--- config.mk ---
export PLATFORM = ihp-sg13g2
export DESIGN_NAME = btb_2way_sat_flat
export DESIGN_NICKNAME = d
export VERILOG_FILES = /design/src/rtl/btb_2way_sat_if.sv /design/src/rtl/btb_2way_sat.sv /design/src/flat_wrapper.sv
export SDC_FILE = /design/constraint.sdc
export NUM_CORES = 2
export LEC_CHECK = 0
export BUFFER_PORTS_ARGS = -buffer_cell sg13g2_buf_2
export CORE_MARGIN = 22
export CORE_UTILIZATION = 52
export CTS_CLUSTER_DIAMETER = 60
export DETAILED_ROUTE_END_ITERATION = 8
export GPL_TIMING_DRIVEN = 0
export PLACE_DENSITY = 0.79
export SLEW_MARGIN = 5
export SYNTH_ARGS = -nofsm -noshare
export SYNTH_HDL_FRONTEND = slang
export SYNTH_SLANG_ARGS = --single-unit
--- constraint.sdc ---
create_clock -name clk -period 3.36 [get_ports clk]
set_input_delay 0.336 -clock clk [delete_from_list [all_inputs] [get_ports clk]]
set_output_delay 0.336 -clock clk [all_outputs]
set_load 0.02 [all_outputs]
--- src/rtl/btb_2way_sat_if.sv ---
// Lookup / update / flush bundle between the fetch and execute stages and the BTB.
interface btb_2way_sat_if #(parameter int PC_WIDTH = 32);
  logic                lk_hit;
  logic                lk_taken;
  logic [PC_WIDTH-1:0] lk_pc;
  logic [PC_WIDTH-1:0] lk_target;
  logic                upd_en;
  logic                upd_taken;
  logic [PC_WIDTH-1:0] upd_pc;
  logic [PC_WIDTH-1:0] upd_target;
  logic                flush;

  modport master (output lk_pc, upd_en, upd_pc, upd_taken, upd_target, flush,
                  input  lk_hit, lk_taken, lk_target);
  modport slave  (input  lk_pc, upd_en, upd_pc, upd_taken, upd_target, flush,
                  output lk_hit, lk_taken, lk_target);
endinterface

--- src/rtl/btb_2way_sat.sv ---
// 2-way set-associative BTB with 2-bit saturating direction counters and per-set LRU.
// Lookup is combinational on pre-edge state; one resolved-branch update per cycle.
module btb_2way_sat #(
  parameter int PC_WIDTH = 32,
  parameter int IDX_W    = 4
) (
  input logic           clk,
  input logic           rst_n,
  btb_2way_sat_if.slave bus
);
  localparam int SETS  = 1 << IDX_W;
  localparam int TAG_W = PC_WIDTH - IDX_W - 2;

  logic                vld_q [2][SETS];
  logic [TAG_W-1:0]    tag_q [2][SETS];
  logic [PC_WIDTH-1:0] tgt_q [2][SETS];
  logic [1:0]          ctr_q [2][SETS];
  logic [SETS-1:0]     lru_q;   // way to evict next in each set

  logic [IDX_W-1:0] lk_idx, u_idx;
  logic [TAG_W-1:0] lk_tag, u_tag;
  logic [1:0]       lk_hw, u_hw;
  logic             u_hit, u_way, a_way;
  logic [1:0]       u_ctr, u_ctr_nxt;
  logic             unused_ok;

  assign lk_idx    = bus.lk_pc[IDX_W+1:2];
  assign lk_tag    = bus.lk_pc[PC_WIDTH-1:IDX_W+2];
  assign u_idx     = bus.upd_pc[IDX_W+1:2];
  assign u_tag     = bus.upd_pc[PC_WIDTH-1:IDX_W+2];
  assign unused_ok = ^{bus.lk_pc[1:0], bus.upd_pc[1:0]};

  for (genvar w = 0; w < 2; w++) begin : g_way
    assign lk_hw[w] = vld_q[w][lk_idx] && (tag_q[w][lk_idx] == lk_tag);
    assign u_hw[w]  = vld_q[w][u_idx]  && (tag_q[w][u_idx]  == u_tag);
  end

  // Lookup: way0 takes priority should both ways ever match
  always_comb begin
    bus.lk_hit    = 1'b0;
    bus.lk_taken  = 1'b0;
    bus.lk_target = '0;
    if (lk_hw[0]) begin
      bus.lk_hit    = 1'b1;
      bus.lk_taken  = ctr_q[0][lk_idx][1];
      bus.lk_target = tgt_q[0][lk_idx];
    end else if (lk_hw[1]) begin
      bus.lk_hit    = 1'b1;
      bus.lk_taken  = ctr_q[1][lk_idx][1];
      bus.lk_target = tgt_q[1][lk_idx];
    end
  end

  // Update side: hit way, saturating counter step, allocation victim
  always_comb begin
    u_hit     = |u_hw;
    u_way     = ~u_hw[0];
    u_ctr     = ctr_q[u_way][u_idx];
    u_ctr_nxt = u_ctr;
    if (bus.upd_taken) begin
      if (u_ctr != 2'b11) u_ctr_nxt = u_ctr + 2'd1;
    end else begin
      if (u_ctr != 2'b00) u_ctr_nxt = u_ctr - 2'd1;
    end
    if (!vld_q[0][u_idx])      a_way = 1'b0;
    else if (!vld_q[1][u_idx]) a_way = 1'b1;
    else                       a_way = lru_q[u_idx];
  end

  always_ff @(posedge clk or negedge rst_n) begin
    if (!rst_n) begin
      for (int w = 0; w < 2; w++)
        for (int s = 0; s < SETS; s++) begin
          vld_q[w][s] <= 1'b0;
          tag_q[w][s] <= '0;
          tgt_q[w][s] <= '0;
          ctr_q[w][s] <= 2'b01;
        end
      lru_q <= '0;
    end else if (bus.flush) begin
      for (int w = 0; w < 2; w++)
        for (int s = 0; s < SETS; s++) begin
          vld_q[w][s] <= 1'b0;
          tag_q[w][s] <= '0;
          tgt_q[w][s] <= '0;
          ctr_q[w][s] <= 2'b01;
        end
      lru_q <= '0;
    end else if (bus.upd_en) begin
      if (u_hit) begin
        ctr_q[u_way][u_idx] <= u_ctr_nxt;
        if (bus.upd_taken) tgt_q[u_way][u_idx] <= bus.upd_target;
        lru_q[u_idx] <= ~u_way;
      end else if (bus.upd_taken) begin
        vld_q[a_way][u_idx] <= 1'b1;
        tag_q[a_way][u_idx] <= u_tag;
        tgt_q[a_way][u_idx] <= bus.upd_target;
        ctr_q[a_way][u_idx] <= 2'b10;
        lru_q[u_idx]        <= ~a_way;
      end
    end
  end
endmodule
--- src/flat_wrapper.sv ---
// flat-port wrapper written by rule: the top's interface ports become plain ports
module btb_2way_sat_flat 
#(
  parameter int PC_WIDTH = 32,
  parameter int IDX_W    = 4
)
  (clk, rst_n, bus_lk_pc, bus_upd_en, bus_upd_pc, bus_upd_taken, bus_upd_target, bus_flush, bus_lk_hit, bus_lk_taken, bus_lk_target);
  btb_2way_sat_if #(.PC_WIDTH(PC_WIDTH)) bus_i ();
  input logic clk;
  input logic rst_n;
  input wire logic [$bits(bus_i.lk_pc)-1:0] bus_lk_pc;
  input wire logic [$bits(bus_i.upd_en)-1:0] bus_upd_en;
  input wire logic [$bits(bus_i.upd_pc)-1:0] bus_upd_pc;
  input wire logic [$bits(bus_i.upd_taken)-1:0] bus_upd_taken;
  input wire logic [$bits(bus_i.upd_target)-1:0] bus_upd_target;
  input wire logic [$bits(bus_i.flush)-1:0] bus_flush;
  output wire logic [$bits(bus_i.lk_hit)-1:0] bus_lk_hit;
  output wire logic [$bits(bus_i.lk_taken)-1:0] bus_lk_taken;
  output wire logic [$bits(bus_i.lk_target)-1:0] bus_lk_target;
  assign bus_i.lk_pc = bus_lk_pc;
  assign bus_i.upd_en = bus_upd_en;
  assign bus_i.upd_pc = bus_upd_pc;
  assign bus_i.upd_taken = bus_upd_taken;
  assign bus_i.upd_target = bus_upd_target;
  assign bus_i.flush = bus_flush;
  assign bus_lk_hit = bus_i.lk_hit;
  assign bus_lk_taken = bus_i.lk_taken;
  assign bus_lk_target = bus_i.lk_target;
  btb_2way_sat #(.PC_WIDTH(PC_WIDTH), .IDX_W(IDX_W)) u_core (.clk(clk), .rst_n(rst_n), .bus(bus_i));
endmodule
# [Word level (Yosys, flattened, before mapping)]
# Index checks and enable logic that the tools add are counted.
[op_classes] addsub=2 n_lt_le_gt_ge=9 n_eq_ne=6 muxes=104 bitwise=10 reduce_logical=16
[ops] operator="1024-bit two-way mux" count=5
[ops] operator="832-bit two-way mux" count=4
[ops] operator="1024-bit bitwise mux" count=2
[ops] operator="512-bit demux with 1-bit select" count=2
[ops] operator="512-bit two-way mux" count=2
[ops] operator="832-bit bitwise mux" count=1
[ops] operator="32-bit two-way mux" count=16
[ops] operator="26-bit binary-select mux with 4-bit select" count=4
[ops] operator="416-bit demux with 1-bit select" count=1
[ops] operator="416-bit two-way mux" count=1
[ops] operator="32-bit binary-select mux with 4-bit select" count=2
[ops] operator="64-bit two-way mux" count=4
[ops] operator="26-bit two-way mux" count=9
[ops] operator="32-bit demux with 4-bit select" count=1
[ops] operator="26-bit demux with 4-bit select" count=1
[ops] operator="26-bit == test" count=4
[ops] operator="16-bit two-way mux" count=5
[ops] operator="64-bit bitwise mux" count=1
[ops] operator="32-bit demux with 1-bit select" count=2
[ops] operator="32-bit OR" count=2
[ops] operator="32-bit bitwise AND" count=1
[ops] operator="16-bit bitwise mux" count=2
[ops] operator="32-bit inverter" count=1
[ops] operator="2-bit binary-select mux with 4-bit select" count=3
[ops] operator="other kinds (24)" count=71
[word_totals] regBits=1968

# [Longest topological paths before layout]
[logic_depth] ltp_word=21 ltp_mapped=20 mapped_depth_nobuf=11

# [Worst setup path after synthesis]
# No wires, ideal clock.
[synth_timing] path_kind="in2out" start="input port bus_lk_pc[2]" end="output port bus_lk_target[11]" t_arrival_ps=2351 required_time_ps=3024 setup_slack_ps=673 cell_stages=13 n_path_buf=7 cell_sequence="buf_2 buf_4 buf_4 buf_4 buf_2 mux4_1 mux4_1 xor2_1 nor4_1 nand4_1 buf_4 buf_2 o21ai_1"
[synth_between] elab_chain_cells=8 elab_cells_between_ends=25 classes_between="eq/ne: 2; mux: 20; bitwise: 1; reduce/logical: 2"
[synth_rtl] element="start: declaration" line="flat_wrapper.sv:11" rtl="input wire logic [$bits(bus_i.lk_pc)-1:0] bus_lk_pc;"
[synth_rtl] element="4-bit inverter with 5-bit output (implied by the code) (*)" line="btb_2way_sat.sv:34, btb_2way_sat.sv:46, btb_2way_sat.sv:50"
[synth_rtl] element="26-bit binary-select mux with 4-bit select" line="btb_2way_sat.sv:34" rtl="assign lk_hw[w] = vld_q[w][lk_idx] && (tag_q[w][lk_idx] == lk_tag);"
[synth_rtl] element="26-bit two-way mux (implied by the code) (2 in series)" line="btb_2way_sat.sv:34"
[synth_rtl] element="26-bit == test" line="btb_2way_sat.sv:34"
[synth_rtl] element="1-bit logical AND" line="btb_2way_sat.sv:34"
[synth_rtl] element="32-bit two-way mux" line="btb_2way_sat.sv:47" rtl="end else if (lk_hw[1]) begin"
[synth_rtl] element="32-bit two-way mux (*)" line="btb_2way_sat.sv:43" rtl="if (lk_hw[0]) begin"
[synth_rtl] element="end: declaration" line="flat_wrapper.sv:19" rtl="output wire logic [$bits(bus_i.lk_target)-1:0] bus_lk_target;"
# Mark *: on every way between the ends. The rest lies on a longest branch, timed or not. The select of a mux whose other input is x is not followed.

# [Worst setup path after layout]
[layout_timing] start="input port bus_lk_pc[4]" end="output port bus_lk_target[6]"
# Same word-level chain as after synthesis.

==> results.txt <==
* Power share of the sequential group: 0.507
* TritonCTS buffer count: roughly 350
* Destination of the worst hold path: u_core.tag_q[815]
- After floorplanning, the core was sized to cover between 300000 and 400000 µm².
- Largest buffer count on any clock path: 4
- Startpoint of the worst hold path: bus_upd_pc[15]
- In this run the critical register-to-register path is captured at u_core.tag_q[408].
- The tree is rooted in a buf_16.
* Kind of critical path: in -> out
- Total routed wirelength: 752300 µm
* Global-route wire length before repair: 985800 µm
- # fillers: 16870
* Final-report hold violation count: 0
- Worst-case vdd ir drop: between 0.015 and 0.02 V
- Wire segments on Metal4 add up to 157500 µm in the final route.
- The synthesized netlist contains 36 unique library cells.
- In the final layout, the multi-input gates occupy about 91000 µm².
- GP Congestion: around 0.64
* Flop2flop setup slack: -0.08 ns
- Metal3 wire length: 294600 µm
- Sort of element at the start of the critical path: input pin
- After layout, the worst setup slack is -0.9265 ns.
* Number of register bits inferred by synthesis: about 2000
- Failing checks: fanout limit, setup timing
* Clock Pin Slew Worst Setup and Hold Paths: ~0.020 ns
* Fraction of synthesized cell area taken by the top area cell type: 0.4723
* Post-layout instance count excluding filler cells: around 12000
- Of the total power, the share spent switching nets is 0.1808.
- Counting instances, the worst hold path has a depth of 3.
- Dividing total power by cell area gives a power density of 259.1 nW/µm².
* Path type of the worst min-delay path: in -> reg
- List of most frequent post-synthesis cells: 2793 x nand2_1, 1968 x dfrbpq_1, 1486 x a21oi_1, 769 x mux4_1, 758 x mux2_1
* Utilization after layout: 0.6219
* Top cells by area in the synthesized netlist: dfrbpq_1 47%, mux4_1 14%, nand2_1 9.9%, mux2_1 6.7%, a21oi_1 6.6%
- Counting every instance in the synthesized netlist gives ~10000.
* Total number of tap cells: 0
* Switching pwr: around 11 mW
- Die outline height: 670.5 µm
- Reported max-cap violation count: 0
- Post-synthesis instance area: 204100 µm²
- For this design the top-level I/O count stands at between 100 and 150.
- TritonRoute pass-1 iters: 8
- Most frequently used cell type in the post-synthesis netlist: nand2_1
* Final critical path time including I/O delays and setup: 4.287 ns
- Mapped Nets: roughly 11000
- The worst register-to-register path has a depth of 18.
* Worst reg2reg path startpoint: u_core.tag_q[112]
- The biggest area contributor in the post-synthesis netlist is dfrbpq_1.
- Initial Util: 0.5224
- In this run the number of H-tree levels came out at 6.
* DRC Markers: 0
- Summed over all nets, the half-perimeter wirelength after detailed placement is between 500000 and 600000 µm.
* Placed Cells: ~12000
* Vias/cell: 8.757
* Total via count in the routed design: between 100k and 150k
- Area of the die: 449600 µm²
* Largest clock skew in the final design: 0.03180 ns
- Cell Rows: around 170
- Largest fanout of any net on the critical path: 8
- In this run the horizontal extent of the chip is 670.5 µm.
* Outcome: finished with violations
- TritonCTS built the clock tree.
- Predominant post-synthesis flop cell: dfrbpq_1
- The initial antenna violation count was 16.
- Buffers inserted to repair hold after CTS numbered 0.
- Power share of the combinational group: 0.076
- Sequential area share after synthesis: 0.4723
- At the end of the flow, the number of nets in the layout was roughly 12000.
* Aggregate negative setup slack: -210.07 ns
- The detail route stage leaves a number of antenna-violating nets equal to 0.
- The share of total power dissipated in the clock network is 0.417.
- After detailed routing, the average wire length per cell comes to 60.42 µm.
* Measured slew at the worst slew-check pin: 0.8649 ns
* Pins over their fanout limit: 2
* Sum of routed wire segments on Metal2: roughly 280000 µm
- The max-slew violation count came to 0.
* Worst path arrival time: between 3 and 4 ns
* Internal power contribution: a little over 50 mW
- After synthesis, the mean cell area works out to 19.50 µm².
- Across the whole layout, storage elements account for roughly 96000 µm².
- Of the cells placed in the final design, the portion with a size suffix greater than 1 is 0.1514.
- Global routing finished with a remaining overflow of 0.
* CP endpoint kind: primary output
- # setup viols final: about 1500
- In the global route stage, overall resource usage came out at 0.2013.
- Entering global routing, the biggest net connects 17 pins.
- Summed over all cells, the static leakage comes to between 10000 and 15000 nW.
* Final period utilization: 1.276
- Counting every sink on the clock net gives 1968.
* Vias in the first global route: a little under 100k
- Cell area after layout: between 200000 and 250000 µm²
* Number of warnings issued by yosys: 1
- Summing all placed instances gives a cell area of 214100 µm².
- I/O Buffers: 63
- Tightest slew margin relative to the limit: 0.6550
* Clock latency on the worst-skew pair: 0.47 ns
- Setup repair after global routing could not meet its margin everywhere.
- STA puts the critical path data required time at approximately 3.0 ns.
- Highest attainable clock frequency: between 200 and 250 MHz
* P&R area growth vs syn: 19.04%
- Drt initial violations: ~17000
## layout by cell type, fill, tap and decap left out, types with 61 or more instances in the layout
cell,instances
a21oi_2,61
buf_16,569
mux4_1,769
nand2_1,2749
dfrbpq_1,1954
buf_2,362
xnor2_1,68
buf_4,288
buf_8,454
o21ai_1,153
nor2b_1,66
a21oi_1,1426
nor2_1,173
and2_1,568
buf_1,1474
mux2_1,739
## state kept, by name, indices dropped and copies added, names as in the netlist
| register | cells |
|---|---|
| u_core.ctr_q | 64 |
| u_core.lru_q | 16 |
| u_core.tag_q | 832 |
| u_core.tgt_q | 1024 |
| u_core.vld_q | 32 |
## per-layer routing
layer	share of wire	global-route usage	vias up
Metal1	-	-	42420
Metal2	0.37	0.4356	51900
Metal3	0.39	0.2977	13030
Metal4	0.21	0.08242	1673
Metal5	0.031	0.009321	-
## final cells by class
type                            count  share of cell area
Antenna cell                        7           0.0001568
Buffer                           1224             0.07741
Clock buffer                      419             0.07625
Clock inverter                     56            0.001531
Inverter                           30           0.0007019
Multi-Input combinational cell   7243              0.3757
Sequential cell                  1968              0.3969
Timing Repair Buffer             1504             0.07138
## kinds of logic (layout without fill, tap and decap cells)
logic type | Yosys count | in the layout | share of synthesized area
DFF | 1968 | 1968 | 0.4723
and+or+nand+nor | 3899 | 3899 | 0.1482
muxes | 1528 | 1528 | 0.2110
xor gates and xnor gates | 103 | 103 | 0.007325
other | 0 | 7 | 0
buffers and inverters | 1255 | 3233 | 0.08395
AOI/OAI and AO/OA | 1713 | 1713 | 0.07710
## repair_timing
| action | CTS | global route |
|---|---|---|
| setup buffers | 74 | 75 |
| gates resized for setup | 847 | 479 |
| gates cloned | 0 | 0 |
| setup endpoints to repair | 2002 | 1411 |
| pin swaps | 61 | 56 |
## worst max path at each step
stage | end | cells past startpoint | start
2_1_floorplan | bus_lk_target[11] | 13 | bus_lk_pc[2]
3_3_place_gp | u_core.tgt_q[793] | 1 | rst_n
3_5_place_dp | bus_lk_taken | 20 | bus_lk_pc[3]
4_1_cts | bus_lk_target[3] | 13 | u_core.tag_q[72]
5_1_grt | bus_lk_target[8] | 21 | bus_lk_pc[2]
6_report | bus_lk_target[6] | 20 | bus_lk_pc[4]
## worst max-delay path, stage by stage
cell     delay (ns)
buf_8          0.07
buf_4          0.14
buf_4          0.18
buf_4          0.18
buf_8          0.14
buf_2          0.16
buf_8          0.14
mux4_1         0.22
mux4_1         0.29
xor2_1         0.18
nor4_2         0.16
nand4_1        0.73
buf_4          0.28
buf_4          0.10
buf_8          0.07
buf_8          0.08
buf_16         0.08
nor2b_2        0.06
mux2_2         0.20
buf_8          0.11
## power groups by stage
stage	Sequential (mW)	Combinational [mW]	Clock, mW
floorplan	32.2	2.20	0
global placement	34.7	3.58	0
detailed placement	32.2	4.17	0
CTS	31.9	4.41	25.7
global route	31.9	4.73	26.7
finish	31.9	4.75	26.3
## through the flow
stage / hold slack, ns / setup WS (ns) / power, mW
2_1_floorplan: 0.2612 / 0.6728 / 34.37
4_1_cts: 0.01531 / -0.7434 / 62.05
6_report: 0.1222 / -0.9265 / 62.95
5_1_grt: 0.02309 / -0.8468 / 63.34
3_3_place_gp: 0.2779 / -21.70 / 38.28
3_5_place_dp: 0.2834 / -3.963 / 36.33
No activity file was read; power rests on OpenSTA's default activity.
